[src/rtl/instr_sequencer_if.sv]
`default_nettype none
// ============================================================================
// Module      : instr_sequencer_if
// Description : Instruction issue handshake between the sequencer (master)
//               and the consuming core (slave).
// Revision    : 1.0 - initial release
// ============================================================================
interface instr_sequencer_if #(
  parameter int INSTR_W = 16
);
  logic [INSTR_W-1:0] instr_out;
  logic               instr_valid;
  logic               instr_ready;

  modport master (
    output instr_out,
    output instr_valid,
    input  instr_ready
  );

  modport slave (
    input  instr_out,
    input  instr_valid,
    output instr_ready
  );
endinterface
`default_nettype wire

[src/rtl/instr_sequencer.sv]
`default_nettype none
// ============================================================================
// Module      : instr_sequencer
// Description : Small program memory plus fetch engine. Issues instructions
//               one at a time over a valid/ready handshake; jump (E) and
//               halt (F) opcodes are consumed locally and never issued.
// Revision    : 1.0 - initial release
// ============================================================================
module instr_sequencer #(
  parameter int INSTR_W = 16,
  parameter int ADDR_W  = 4,
  parameter int DEPTH   = 16
) (
  input  logic                clk,
  input  logic                rst,        // asynchronous, active-low
  input  logic                load_en,
  input  logic [ADDR_W-1:0]   load_addr,
  input  logic [INSTR_W-1:0]  load_data,
  input  logic                start,
  instr_sequencer_if.master   bus,
  output logic [ADDR_W-1:0]   pc,
  output logic                busy,
  output logic                done
);

  localparam logic [3:0] OP_JUMP = 4'hE;
  localparam logic [3:0] OP_HALT = 4'hF;

  typedef enum logic [1:0] {
    S_IDLE  = 2'd0,
    S_FETCH = 2'd1,
    S_ISSUE = 2'd2,
    S_DONE  = 2'd3
  } state_t;

  state_t             state_q;
  logic [ADDR_W-1:0]  pc_q;
  logic [INSTR_W-1:0] ir_q;
  logic               valid_q;
  logic               busy_q;
  logic               done_q;
  logic [INSTR_W-1:0] mem_q [DEPTH];

  logic               w_stopped;
  logic [3:0]         w_ir_op;
  logic [3:0]         w_fetch_op;

  // Loading and starting are only honoured while the engine is not running.
  assign w_stopped  = (state_q == S_IDLE) || (state_q == S_DONE);
  assign w_ir_op    = ir_q[INSTR_W-1 -: 4];
  assign w_fetch_op = mem_q[pc_q][INSTR_W-1 -: 4];

  // Program memory write port; contents survive reset on purpose.
  always_ff @(posedge clk) begin
    if (load_en && w_stopped) begin
      mem_q[load_addr] <= load_data;
    end
  end

  // Fetch/issue state machine with registered valid/busy/done outputs.
  // valid is decided at fetch time from the opcode being loaded, so it never
  // depends combinationally on instr_ready.
  always_ff @(posedge clk or negedge rst) begin
    if (!rst) begin
      state_q <= S_IDLE;
      pc_q    <= '0;
      ir_q    <= '0;
      valid_q <= 1'b0;
      busy_q  <= 1'b0;
      done_q  <= 1'b0;
    end else begin
      case (state_q)
        S_IDLE, S_DONE: begin
          if (start) begin
            state_q <= S_FETCH;
            pc_q    <= '0;
            busy_q  <= 1'b1;
            done_q  <= 1'b0;
          end
        end
        S_FETCH: begin
          ir_q    <= mem_q[pc_q];
          valid_q <= (w_fetch_op != OP_JUMP) && (w_fetch_op != OP_HALT);
          state_q <= S_ISSUE;
        end
        S_ISSUE: begin
          if (w_ir_op == OP_HALT) begin
            state_q <= S_DONE;
            busy_q  <= 1'b0;
            done_q  <= 1'b1;
          end else if (w_ir_op == OP_JUMP) begin
            pc_q    <= ir_q[ADDR_W-1:0];
            state_q <= S_FETCH;
          end else if (bus.instr_ready) begin
            pc_q    <= pc_q + 1'b1;   // wraps naturally at DEPTH-1
            valid_q <= 1'b0;
            state_q <= S_FETCH;
          end
        end
        default: begin
          state_q <= S_IDLE;
        end
      endcase
    end
  end

  assign bus.instr_out   = ir_q;
  assign bus.instr_valid = valid_q;
  assign pc              = pc_q;
  assign busy            = busy_q;
  assign done            = done_q;

endmodule
`default_nettype wire

[src/flat_wrapper.sv]
// flat-port wrapper written by rule: the top's interface ports become plain ports
module instr_sequencer_flat 
#(
  parameter int INSTR_W = 16,
  parameter int ADDR_W  = 4,
  parameter int DEPTH   = 16
)
  (clk, rst, load_en, load_addr, load_data, start, pc, busy, done, bus_instr_out, bus_instr_valid, bus_instr_ready);
  instr_sequencer_if #(.INSTR_W(INSTR_W)) bus_i ();
  input  logic clk;
  input  logic rst;
  input  logic load_en;
  input  logic [ADDR_W-1:0] load_addr;
  input  logic [INSTR_W-1:0] load_data;
  input  logic start;
  output logic [ADDR_W-1:0] pc;
  output logic busy;
  output logic done;
  output wire logic [$bits(bus_i.instr_out)-1:0] bus_instr_out;
  output wire logic [$bits(bus_i.instr_valid)-1:0] bus_instr_valid;
  input wire logic [$bits(bus_i.instr_ready)-1:0] bus_instr_ready;
  assign bus_instr_out = bus_i.instr_out;
  assign bus_instr_valid = bus_i.instr_valid;
  assign bus_i.instr_ready = bus_instr_ready;
  instr_sequencer #(.INSTR_W(INSTR_W), .ADDR_W(ADDR_W), .DEPTH(DEPTH)) u_core (.clk(clk), .rst(rst), .load_en(load_en), .load_addr(load_addr), .load_data(load_data), .start(start), .bus(bus_i), .pc(pc), .busy(busy), .done(done));
endmodule
[config.mk]
export PLATFORM = ihp-sg13g2
export DESIGN_NAME = instr_sequencer_flat
export DESIGN_NICKNAME = d
export VERILOG_FILES = /design/src/rtl/instr_sequencer_if.sv /design/src/rtl/instr_sequencer.sv /design/src/flat_wrapper.sv
export SDC_FILE = /design/constraint.sdc
export NUM_CORES = 1
export LEC_CHECK = 0
export ABC_AREA = 1
export BUFFER_PORTS_ARGS = -buffer_cell sg13g2_buf_2
export CAP_MARGIN = 20
export CORE_UTILIZATION = 35
export CTS_CLUSTER_SIZE = 8
export DETAILED_ROUTE_END_ITERATION = 7
export SYNTH_ARGS = -nofsm -noshare
export SYNTH_HDL_FRONTEND = slang
export SYNTH_SLANG_ARGS = --single-unit
[constraint.sdc]
create_clock -name clk -period 2.64 [get_ports clk]
set_input_delay 0.132 -clock clk [delete_from_list [all_inputs] [get_ports clk]]
set_output_delay 0.132 -clock clk [all_outputs]
set_load 0.1 [all_outputs]
==> results of run 1 <==
flip-flops by register name, indices dropped and copies added (netlist names):
signal                  count
u_core.bus.instr_out       16
u_core.pc                   4
u_core.bus.instr_valid      1
u_core.busy                 1
u_core.state_q              2
u_core.mem_q              256
u_core.done                 1
cells in the mapped netlist, drive strengths merged:
cell / number / area, um^2
a21o: 1 / 12.7
o21ai: 266 / 2410
a22oi: 15 / 163
dfrbpq: 281 / 13800
mux2: 2 / 36.3
a221oi: 1 / 14.5
nor3: 1 / 9.07
nand3b: 1 / 12.7
nor2b: 14 / 127
and2: 6 / 54.4
inv: 53 / 303
buf: 112 / 1490
nor2: 32 / 261
nand3: 157 / 1420
nand2: 380 / 3110
a21oi: 62 / 562
nand2b: 111 / 1010
tiehi: 1 / 7.26
logic make-up after synthesis:
logic type | count (synthesis) | synth area share, %
AND/OR/NAND/NOR | 702 | 24.3
other | 1 | 0.0293
AO/OA/AOI/OAI | 345 | 12.8
multiplexers | 2 | 0.146
flip-flops | 281 | 55.6
buffers and inverters | 165 | 7.23
metrics by stage:
| stage | util, % | total power, mW | hold WS [ps] | setup WS, ps | cells |
|---|---|---|---|---|---|
| 2_1_floorplan | - | 11.7 | 229 | 1210 | 1751 |
| 3_3_place_gp | 38.2 | 12.8 | 276 | 915 | 1858 |
| 3_5_place_dp | 38.2 | 12.9 | 278 | 902 | 1858 |
| 4_1_cts | 41.2 | 16.7 | 17.7 | 893 | 1911 |
| 5_1_grt | 41.2 | 17.5 | 15.5 | 712 | 1911 |
| 6_report | 41.2 | 16.7 | 44.3 | 871 | 1911 |
metal layers:
| metal | vias up | wire, um |
|---|---|---|
| Metal1 | 5749 | - |
| Metal2 | 5201 | 27900 |
| Metal3 | 264 | 25300 |
| Metal4 | 2 | 1630 |
| Metal5 | - | 30 |
worst max path at each step:
stage / from / to / slack, ps / cells after the start
2_1_floorplan: u_core.pc[1]$_DFFE_PN0P_ / u_core.bus.instr_out[4]$_DFFE_PN0P_ / 1210 / 10
3_3_place_gp: u_core.pc[1]$_DFFE_PN0P_ / u_core.bus.instr_out[2]$_DFFE_PN0P_ / 920 / 9
3_5_place_dp: u_core.pc[0]$_DFFE_PN0P_ / u_core.bus.instr_out[11]$_DFFE_PN0P_ / 900 / 11
4_1_cts: u_core.pc[1]$_DFFE_PN0P_ / u_core.bus.instr_out[2]$_DFFE_PN0P_ / 890 / 9
5_1_grt: u_core.pc[1]$_DFFE_PN0P_ / u_core.bus.instr_out[2]$_DFFE_PN0P_ / 710 / 9
6_report: u_core.pc[0]$_DFFE_PN0P_ / u_core.bus.instr_out[11]$_DFFE_PN0P_ / 870 / 11
report_power, final:
part           switching [mW]  total [mW]  internal (mW)
Clock                    1.29        3.80           2.50
Combinational            2.61        4.09           1.48
Sequential              0.701        8.84           8.14
Total                    4.61        16.7           12.1
final cells by class:
| type | instances | share of cell area (%) |
|---|---|---|
| Inverter | 53 | 1.05 |
| Tie cell | 256 | 6.42 |
| Sequential cell | 281 | 47.6 |
| Multi-Input combinational cell | 1049 | 31.8 |
| Timing Repair Buffer | 221 | 5.91 |
| Clock buffer | 50 | 7.16 |
| Clock inverter | 1 | 0.0188 |
worst register-to-register path, stage by stage (launching register included):
cell and delay, ps:
dfrbpq_1 230, buf_1 170, nand2_2 140, inv_2 160, buf_1 240, buf_1 220
a21oi_1 100, nand3_1 60, nand3_1 90, nand2_1 110, nand2_1 70, nand2_1 40
cell usage in the layout, fill, tap and decap left out, drive strengths merged:
cell type / Yosys / final
nand2: 380 / 380
dfrbpq: 281 / 281
buf: 112 / 269
o21ai: 266 / 266
tiehi: 1 / 256
nand3: 157 / 157
nand2b: 111 / 111
a21oi: 62 / 62
inv: 53 / 54
nor2: 32 / 32
a22oi: 15 / 15
nor2b: 14 / 14
and2: 6 / 6
mux2: 2 / 2
dlygate4sd3: 0 / 2
nand3b: 1 / 1
nor3: 1 / 1
a21o: 1 / 1
a221oi: 1 / 1
==> impl_metrics.json, run 1 <==
{
  "status": "finished, final reports clean",
  "grt_setup_unrepaired": "no",
  "ctsResizeCount": 0,
  "grt_max_degree": 9,
  "holdBufCountCts": 2,
  "clock-skew-final_ps": 7.81,
  "wl_mm": 54.9,
  "setup.worst_path.start_class": "flop",
  "worstHoldStart": "load_data[9]",
  "ant_nets": 0,
  "r2r-start": "u_core.pc[0]$_DFFE_PN0P_",
  "gr-total-overflow": 0,
  "n_antenna_cell": 0,
  "power.leakage_nw": 2730,
  "hold_class": "input pin to flop",
  "fill_cells": 4345,
  "critPathTopFamily": "buffers and inverters",
  "worstHoldEndpoint": "u_core.mem_q[8][9]$_DFFE_PP_",
  "core-area_um2": 70200,
  "io_buffers": 47,
  "ys_seq_area_share_pct": 55.6,
  "initial_utilization_pct": 35.3,
  "r2r_slack_ps": 870,
  "n_tap_cell": 0,
  "rows": 70,
  "fin_setup_tns_ps": 0,
  "die_width_um": 301,
  "die_area_um2": 90600,
  "vias_per_cell": 5.87,
  "worstPathRequired_ps": 2840,
  "place_area_um2": 26800,
  "grt_pass1_vias": 11200,
  "numCtsBuffers": 45,
  "post_cts.repair.setup_buffers": 0,
  "wl_per_cell_um": 28.7,
  "cts_root_buffer": "buf_8",
  "max_slew.worst_pin.slew_ps": 318,
  "vias": 11200,
  "busiest_layer": "Metal2",
  "regArea_um2": 13800,
  "cts_buffer_depth": 3,
  "fmax_mhz": 565,
  "power_density_nw_per_um2": 578,
  "arrival_ps": 1970,
  "clock_latency_ps": 320,
  "critical_path.cell_chain": "buf_1, nand2_2, inv_2, buf_1, buf_1, a21oi_1, nand3_1, nand3_1, nand2_1, nand2_1, nand2_1",
  "use_metal4_pct": 0,
  "synthDistinctLibCells": 25,
  "place.gp.congestion": 0.466,
  "syn_inst": 1496,
  "max_stage_delay_ps": 240,
  "ys_warn_count": 1,
  "path_buf_inv": 4,
  "criticalPathCategory": "flop to flop",
  "cp_max_fo": 8,
  "synth_area_per_cell_um2": 16.6,
  "firstDrtPassIters": 4,
  "maxCapViolations": 0,
  "vdd_drop_max_mv": 14.6,
  "cts_tree": "done",
  "ys_ff_latch": 281,
  "path_clk_slew_ps": 30,
  "final_nets": 1932,
  "slew_headroom_pct": 87.3,
  "crit_slowest_cell": "buf_1",
  "r2r-end": "u_core.bus.instr_out[11]$_DFFE_PN0P_",
  "design_area_um2": 28900,
  "multiInputGateArea_um2": 9210,
  "numClockSinks": 281,
  "drv_fanout": 0,
  "grt_use_total_pct": 7.92,
  "floorplan.die.height_um": 301,
  "syn2layout_area_growth_pct": 16.8,
  "setup_viol": 0,
  "metal3_usage_pct": 13.4,
  "drt_iter0_drc": 564,
  "r2r_cells": 11,
  "final.period_utilization_pct": 67.0,
  "grt_pass1_wl_mm": 82.4,
  "hold_depth": 3,
  "netlist_area_um2": 24800,
  "drive_gt1_share_pct": 10.9,
  "end_kind": "flop",
  "htreeDepth": 3,
  "drc_errors": 0,
  "io_pins": 48,
  "dp_hpwl_mm": 42.4,
  "maxSlewViolCount": 0,
  "hold_viol_final": 0,
  "metal2_usage_pct": 18.7,
  "antenna_found_initial": 0,
  "min_period_ps": 1770
}
Power figures use the tool's default switching activity.
==> run 2: changes to the inputs <==
==> constraint.sdc (replaced) <==
create_clock -name clk -period 1.6 [get_ports clk]
set_input_delay 0.08 -clock clk [delete_from_list [all_inputs] [get_ports clk]]
set_output_delay 0.08 -clock clk [all_outputs]
set_load 0.1 [all_outputs]
==> impl_metrics.json, run 2 (synthesized netlist as in run 1, its figures left out) <==
{
  "placed_cells": 1888,
  "hold_depth": 3,
  "final_cell_mix": "nand2_1, dfrbpq_1, o21ai_1",
  "setup_viol": 0,
  "clkPwrFrac_pct": 22.6,
  "grt_pass1_wl_mm": 82.8,
  "arrival_ps": 1680,
  "grt_setup_unrepaired": "no",
  "r2r_slack_ps": 120,
  "wl_mm": 55.0,
  "final_cells": 1943,
  "path_buf_inv": 2,
  "metal2_usage_pct": 18.8,
  "metal3_usage_pct": 13.4,
  "n_antenna_cell": 0,
  "rows": 70,
  "p_switching_mw": 7.63,
  "drive_gt1_share_pct": 14.2,
  "htreeDepth": 3,
  "critPathTopFamily": "simple AND/OR/NAND/NOR gates",
  "vias": 11300,
  "cts_root_buffer": "buf_8",
  "maxCapViolations": 0,
  "cts_tree": "done",
  "final_nets": 1964,
  "clock-skew-final_ps": 6.57,
  "crit_slowest_cell": "dfrbpq_1",
  "r2r_cells": 9,
  "cp_max_fo": 8,
  "slew_headroom_pct": 88.2,
  "ant_nets": 0,
  "grt_max_degree": 9,
  "power.internal_mw": 20.2,
  "end_kind": "flop",
  "dp_hpwl_mm": 42.1,
  "r2r-start": "u_core.pc[2]$_DFFE_PN0P_",
  "worstHoldStart": "load_data[5]",
  "grt_use_total_pct": 7.93,
  "use_metal4_pct": 0.0705,
  "drt_iter0_drc": 593,
  "die_area_um2": 90600,
  "r2r-end": "u_core.bus.instr_valid$_DFFE_PN0P_",
  "power_density_nw_per_um2": 945,
  "status": "finished, final reports clean",
  "maxSlewViolCount": 0,
  "gr-total-overflow": 0,
  "final_common_cell": "nand2_1",
  "floorplan.die.height_um": 301,
  "vias_per_cell": 5.80,
  "pre_cts_ws_ps": -77.0,
  "n_tap_cell": 0,
  "cts_buffer_depth": 3,
  "clock_latency_ps": 310,
  "initial_utilization_pct": 35.3,
  "place.gp.congestion": 0.460,
  "min_period_ps": 1480,
  "hold_class": "input pin to flop",
  "drv_fanout": 0,
  "wl_per_cell_um": 28.3,
  "syn2layout_area_growth_pct": 18.7,
  "vdd_drop_max_mv": 18.2,
  "path_clk_slew_ps": 30,
  "core-area_um2": 70200,
  "io_buffers": 47,
  "numClockSinks": 281,
  "p_comb_share_pct": 25.0,
  "numCtsBuffers": 45,
  "final.period_utilization_pct": 92.7,
  "p_sw_share_pct": 27.4,
  "critical_path.cell_chain": "inv_1, buf_1, a21oi_1, nand3_1, nand3_1, nand2_1, nor2b_1, nor2b_1, nand2_1",
  "power.leakage_nw": 2700,
  "busiest_layer": "Metal2",
  "firstDrtPassIters": 5,
  "max_stage_delay_ps": 270,
  "fmax_mhz": 674,
  "worstHoldEndpoint": "u_core.mem_q[10][5]$_DFFE_PP_",
  "largest_reg_flops": 256,
  "antenna_found_initial": 0,
  "max_slew.worst_pin.slew_ps": 295,
  "fill_cells": 4330,
  "setup.worst_path.start_class": "flop",
  "worst-path-stages": 9,
  "drc_errors": 0,
  "power_frac_seq_pct": 52.4,
  "criticalPathCategory": "flop to flop",
  "grt_pass1_vias": 11400,
  "fin_ws_ps": 116,
  "io_pins": 48,
  "die_width_um": 301,
  "regMostFlops": "u_core.mem_q",
  "worstPathRequired_ps": 1800,
  "hold_viol_final": 0
}
[run 2: cell count changes in the layout (fill, tap and decap cells not counted), sizes merged]
cell | previous run | this run
buf | 269 | 301
[run 2: metal layers]
metal,wire length (um),up-vias
Metal5,0,-
Metal4,1480,0
Metal3,25100,235
Metal2,28400,5220
Metal1,-,5806
[run 2: worst reg2reg max path, stage delays in order (launching register included)]
cell and delay [ps]:
dfrbpq_1 270, inv_1 220, buf_1 250, a21oi_1 140, nand3_1 110, nand3_1 70, nand2_1 70, nor2b_1 150
nor2b_1 70, nand2_1 30
[run 2: how the worst max path moves through the flow]
stage                                  start                              endpoint
detailed placement  u_core.pc[0]$_DFFE_PN0P_  u_core.bus.instr_out[11]$_DFFE_PN0P_
finish              u_core.pc[2]$_DFFE_PN0P_    u_core.bus.instr_valid$_DFFE_PN0P_
global placement    u_core.pc[0]$_DFFE_PN0P_  u_core.bus.instr_out[11]$_DFFE_PN0P_
floorplan           u_core.pc[1]$_DFFE_PN0P_   u_core.bus.instr_out[4]$_DFFE_PN0P_
global route        u_core.pc[2]$_DFFE_PN0P_    u_core.bus.instr_valid$_DFFE_PN0P_
CTS                 u_core.pc[1]$_DFFE_PN0P_  u_core.bus.instr_out[11]$_DFFE_PN0P_
[run 2: metrics by stage]
stage	setup TNS [ps]	total power, mW	cell area [um^2]	utilization (%)	hold slack [ps]
2_1_floorplan	0	19.3	26600	-	177
3_3_place_gp	-65.8	21.3	27300	38.8	275
3_5_place_dp	-81.0	21.5	27300	38.8	278
4_1_cts	0	27.8	29400	41.8	0.225
5_1_grt	0	29.1	29400	41.9	4.39
6_report	0	27.8	29400	41.9	21.5
[run 2: area by class of cell]
class / instances / area (um^2) / share of cell area [%]
tie: 256 / 1860 / 6.32
clock inverter: 1 / 5.44 / 0.0185
clock buffer: 50 / 2070 / 7.04
timing repair buffer: 253 / 2200 / 7.48
multi-input combinational: 1049 / 9210 / 31.3
sequential: 281 / 13800 / 46.8
inverter: 53 / 303 / 1.03
[run 2: power by group through the flow]
| stage | sequential (mW) | clock, mW | combinational [mW] |
|---|---|---|---|
| 2_1_floorplan | 15.0 | 0 | 4.33 |
| 3_3_place_gp | 14.6 | 0 | 6.70 |
| 6_report | 14.6 | 6.30 | 6.95 |
| 5_1_grt | 14.8 | 6.57 | 7.71 |
| 4_1_cts | 14.6 | 6.32 | 6.88 |
| 3_5_place_dp | 14.6 | 0 | 6.84 |
[run 2: what timing repair did]
action	CTS	global route
endpoints found under the setup margin	3	9
hold buffers	2	0
endpoints found under the hold margin	5	0
setup buffers	0	2
gates resized for setup	2	1
pin swaps	0	1
==> run 3: changes to the inputs <==
--- a/config.mk
+++ b/config.mk
@@ -11,6 +11,7 @@
 export CORE_UTILIZATION = 35
 export CTS_CLUSTER_SIZE = 8
 export DETAILED_ROUTE_END_ITERATION = 7
+export REMOVE_ABC_BUFFERS = 1
 export SYNTH_ARGS = -nofsm -noshare
 export SYNTH_HDL_FRONTEND = slang
 export SYNTH_SLANG_ARGS = --single-unit
==> constraint.sdc (replaced) <==
create_clock -name clk -period 1.3 [get_ports clk]
set_input_delay 0.065 -clock clk [delete_from_list [all_inputs] [get_ports clk]]
set_output_delay 0.065 -clock clk [all_outputs]
set_load 0.1 [all_outputs]
==> impl_metrics.json, run 3 (synthesized netlist as in run 1, its figures left out) <==
{
  "path_buf_inv": 2,
  "grt_use_total_pct": 7.83,
  "worstPathRequired_ps": 1470,
  "final_cell_mix": "nand2_1, dfrbpq_1, o21ai_1",
  "drv_fanout": 0,
  "p_comb_share_pct": 26.0,
  "io_pins": 48,
  "drive_gt1_share_pct": 17.4,
  "dp_hpwl_mm": 40.8,
  "io_buffers": 47,
  "setup_viol": 0,
  "final_core_util_pct": 44.0,
  "drt_iter0_drc": 592,
  "path_clk_slew_ps": 30,
  "clock_latency_ps": 310,
  "cts_root_buffer": "buf_8",
  "numClockSinks": 281,
  "max_stage_delay_ps": 200,
  "clkPwrFrac_pct": 22.2,
  "vdd_drop_max_mv": 23.6,
  "place.gp.congestion": 0.460,
  "ant_nets": 0,
  "placed_cells": 1911,
  "p_sw_share_pct": 27.0,
  "die_width_um": 301,
  "grt_setup_unrepaired": "yes",
  "place_area_um2": 27900,
  "crit_start": "u_core.state_q[1]$_DFFE_PN0P_",
  "hold_viol_final": 0,
  "clock-skew-final_ps": 10.3,
  "final_nets": 2005,
  "fin_setup_tns_ps": 0,
  "initial_utilization_pct": 35.3,
  "arrival_ps": 1430,
  "drc_errors": 0,
  "drt-metal2-wl_mm": 29.1,
  "numCtsBuffers": 45,
  "floorplan.die.height_um": 301,
  "vias": 11400,
  "firstDrtPassIters": 4,
  "power_density_nw_per_um2": 1120,
  "p_switching_mw": 9.36,
  "grt_max_degree": 9,
  "critPathTopFamily": "simple AND/OR/NAND/NOR gates",
  "max_slew.worst_pin.slew_ps": 341,
  "power_frac_seq_pct": 51.8,
  "vias_per_cell": 5.73,
  "routed-wl-metal3_mm": 24.1,
  "cpMostUsedCell": "nor2_2",
  "min_period_ps": 1270,
  "final.period_utilization_pct": 97.4,
  "die_area_um2": 90600,
  "design_area_um2": 30900,
  "n_antenna_cell": 0,
  "antenna_found_initial": 0,
  "n_tap_cell": 0,
  "rows": 70,
  "wl_metal4_mm": 1.57,
  "htreeDepth": 3,
  "wl_mm": 54.8,
  "largest_reg_flops": 256,
  "fill_cells": 4220,
  "crit_slowest_cell": "dfrbpq_2",
  "grt_pass1_vias": 11500,
  "power.leakage_nw": 2650,
  "grt_pass1_wl_mm": 82.3,
  "core-area_um2": 70200,
  "end_kind": "flop",
  "cts_buffer_depth": 3,
  "criticalPathCategory": "flop to flop",
  "wl_per_cell_um": 27.6,
  "syn2layout_area_growth_pct": 24.7,
  "hold_class": "input pin to flop",
  "maxCapViolations": 0,
  "final_cells": 1984,
  "cp_max_fo": 6,
  "critical_path.cell_chain": "inv_4, nor2_2, nor2_2, nand3_1, nor2_2, nand2_2, buf_1, o21ai_1",
  "cts_tree": "done",
  "worstHoldStart": "load_data[14]",
  "setup.worst_path.start_class": "flop",
  "slew_headroom_pct": 86.4,
  "regMostFlops": "u_core.mem_q",
  "gr-total-overflow": 0,
  "maxSlewViolCount": 0,
  "power.internal_mw": 25.3,
  "fmax_mhz": 790,
  "final_common_cell": "nand2_1",
  "r2r-start": "u_core.state_q[1]$_DFFE_PN0P_",
  "status": "finished, final reports clean"
}
==> run 3: cell count changes in the layout (fill, tap and decap cells not counted), sizes merged <==
cell	delta
dlygate4sd3	+2
buf	+39
==> run 3: repair_timing <==
| item | CTS | global route |
|---|---|---|
| resized for setup | 7 | 84 |
| hold endpoints to repair | 4 | 0 |
| pin swaps | 2 | 16 |
| setup buffers | 3 | 15 |
| endpoints found under the setup margin | 23 | 189 |
| hold buffers | 4 | 0 |
==> run 3: area by class of cell <==
type                            instances  area, um^2  share of cell area [%]
Clock buffer                           50        2070                    6.71
Clock inverter                          1        5.44                  0.0176
Inverter                               53         310                    1.00
Multi-Input combinational cell       1049        9220                    29.8
Sequential cell                       281       13800                    44.6
Tie cell                              256        1860                    6.01
Timing Repair Buffer                  294        3650                    11.8
==> run 3: path summary, 6_finish.rpt <==
path,endpoint,slack (ps),cells after the start
worst max-delay path,u_core.mem_q[13][15]$_DFFE_PP_,30,8
worst min-delay path,u_core.mem_q[8][14]$_DFFE_PP_,20,3
worst max register to register,u_core.mem_q[13][15]$_DFFE_PP_,30,8
worst min register to register,u_core.mem_q[9][6]$_DFFE_PP_,280,2
max in group asynchronous,u_core.bus.instr_out[4]$_DFFE_PN0P_,510,3
min in group asynchronous,u_core.bus.instr_out[0]$_DFFE_PN0P_,380,2
==> run 3: layer usage <==
metal	vias to the layer above	global-route usage [%]	share of wire, %
Metal1	5891	-	-
Metal3	226	12.8	44
Metal4	6	0.146	2.9
Metal2	5253	18.9	53
Metal5	-	0	0.057
==> run 3: worst reg2reg max path, stage delays in order (launching register included) <==
cell and delay [ps]:
dfrbpq_2 200, inv_4 30, nor2_2 30, nor2_2 70
nand3_1 160, nor2_2 160, nand2_2 160, buf_1 180
o21ai_1 120
==> run 3: metrics by stage <==
stage / total power, mW / hold WS (ps) / setup WS (ps)
6_report: 34.6 / 23.1 / 33.4
5_1_grt: 36.2 / 9.72 / -55.1
4_1_cts: 34.4 / 6.67 / 0.691
3_5_place_dp: 26.7 / 278 / -90.1
3_3_place_gp: 26.4 / 276 / -54.0
2_1_floorplan: 23.5 / 162 / -1730
==> run 3: power groups by stage <==
stage | combinational, mW | clock [mW] | sequential (mW)
2_1_floorplan | 4.87 | 0 | 18.6
3_3_place_gp | 8.48 | 0 | 17.9
3_5_place_dp | 8.67 | 0 | 18.0
4_1_cts | 8.75 | 7.75 | 17.9
5_1_grt | 9.89 | 8.07 | 18.2
6_report | 8.99 | 7.70 | 17.9
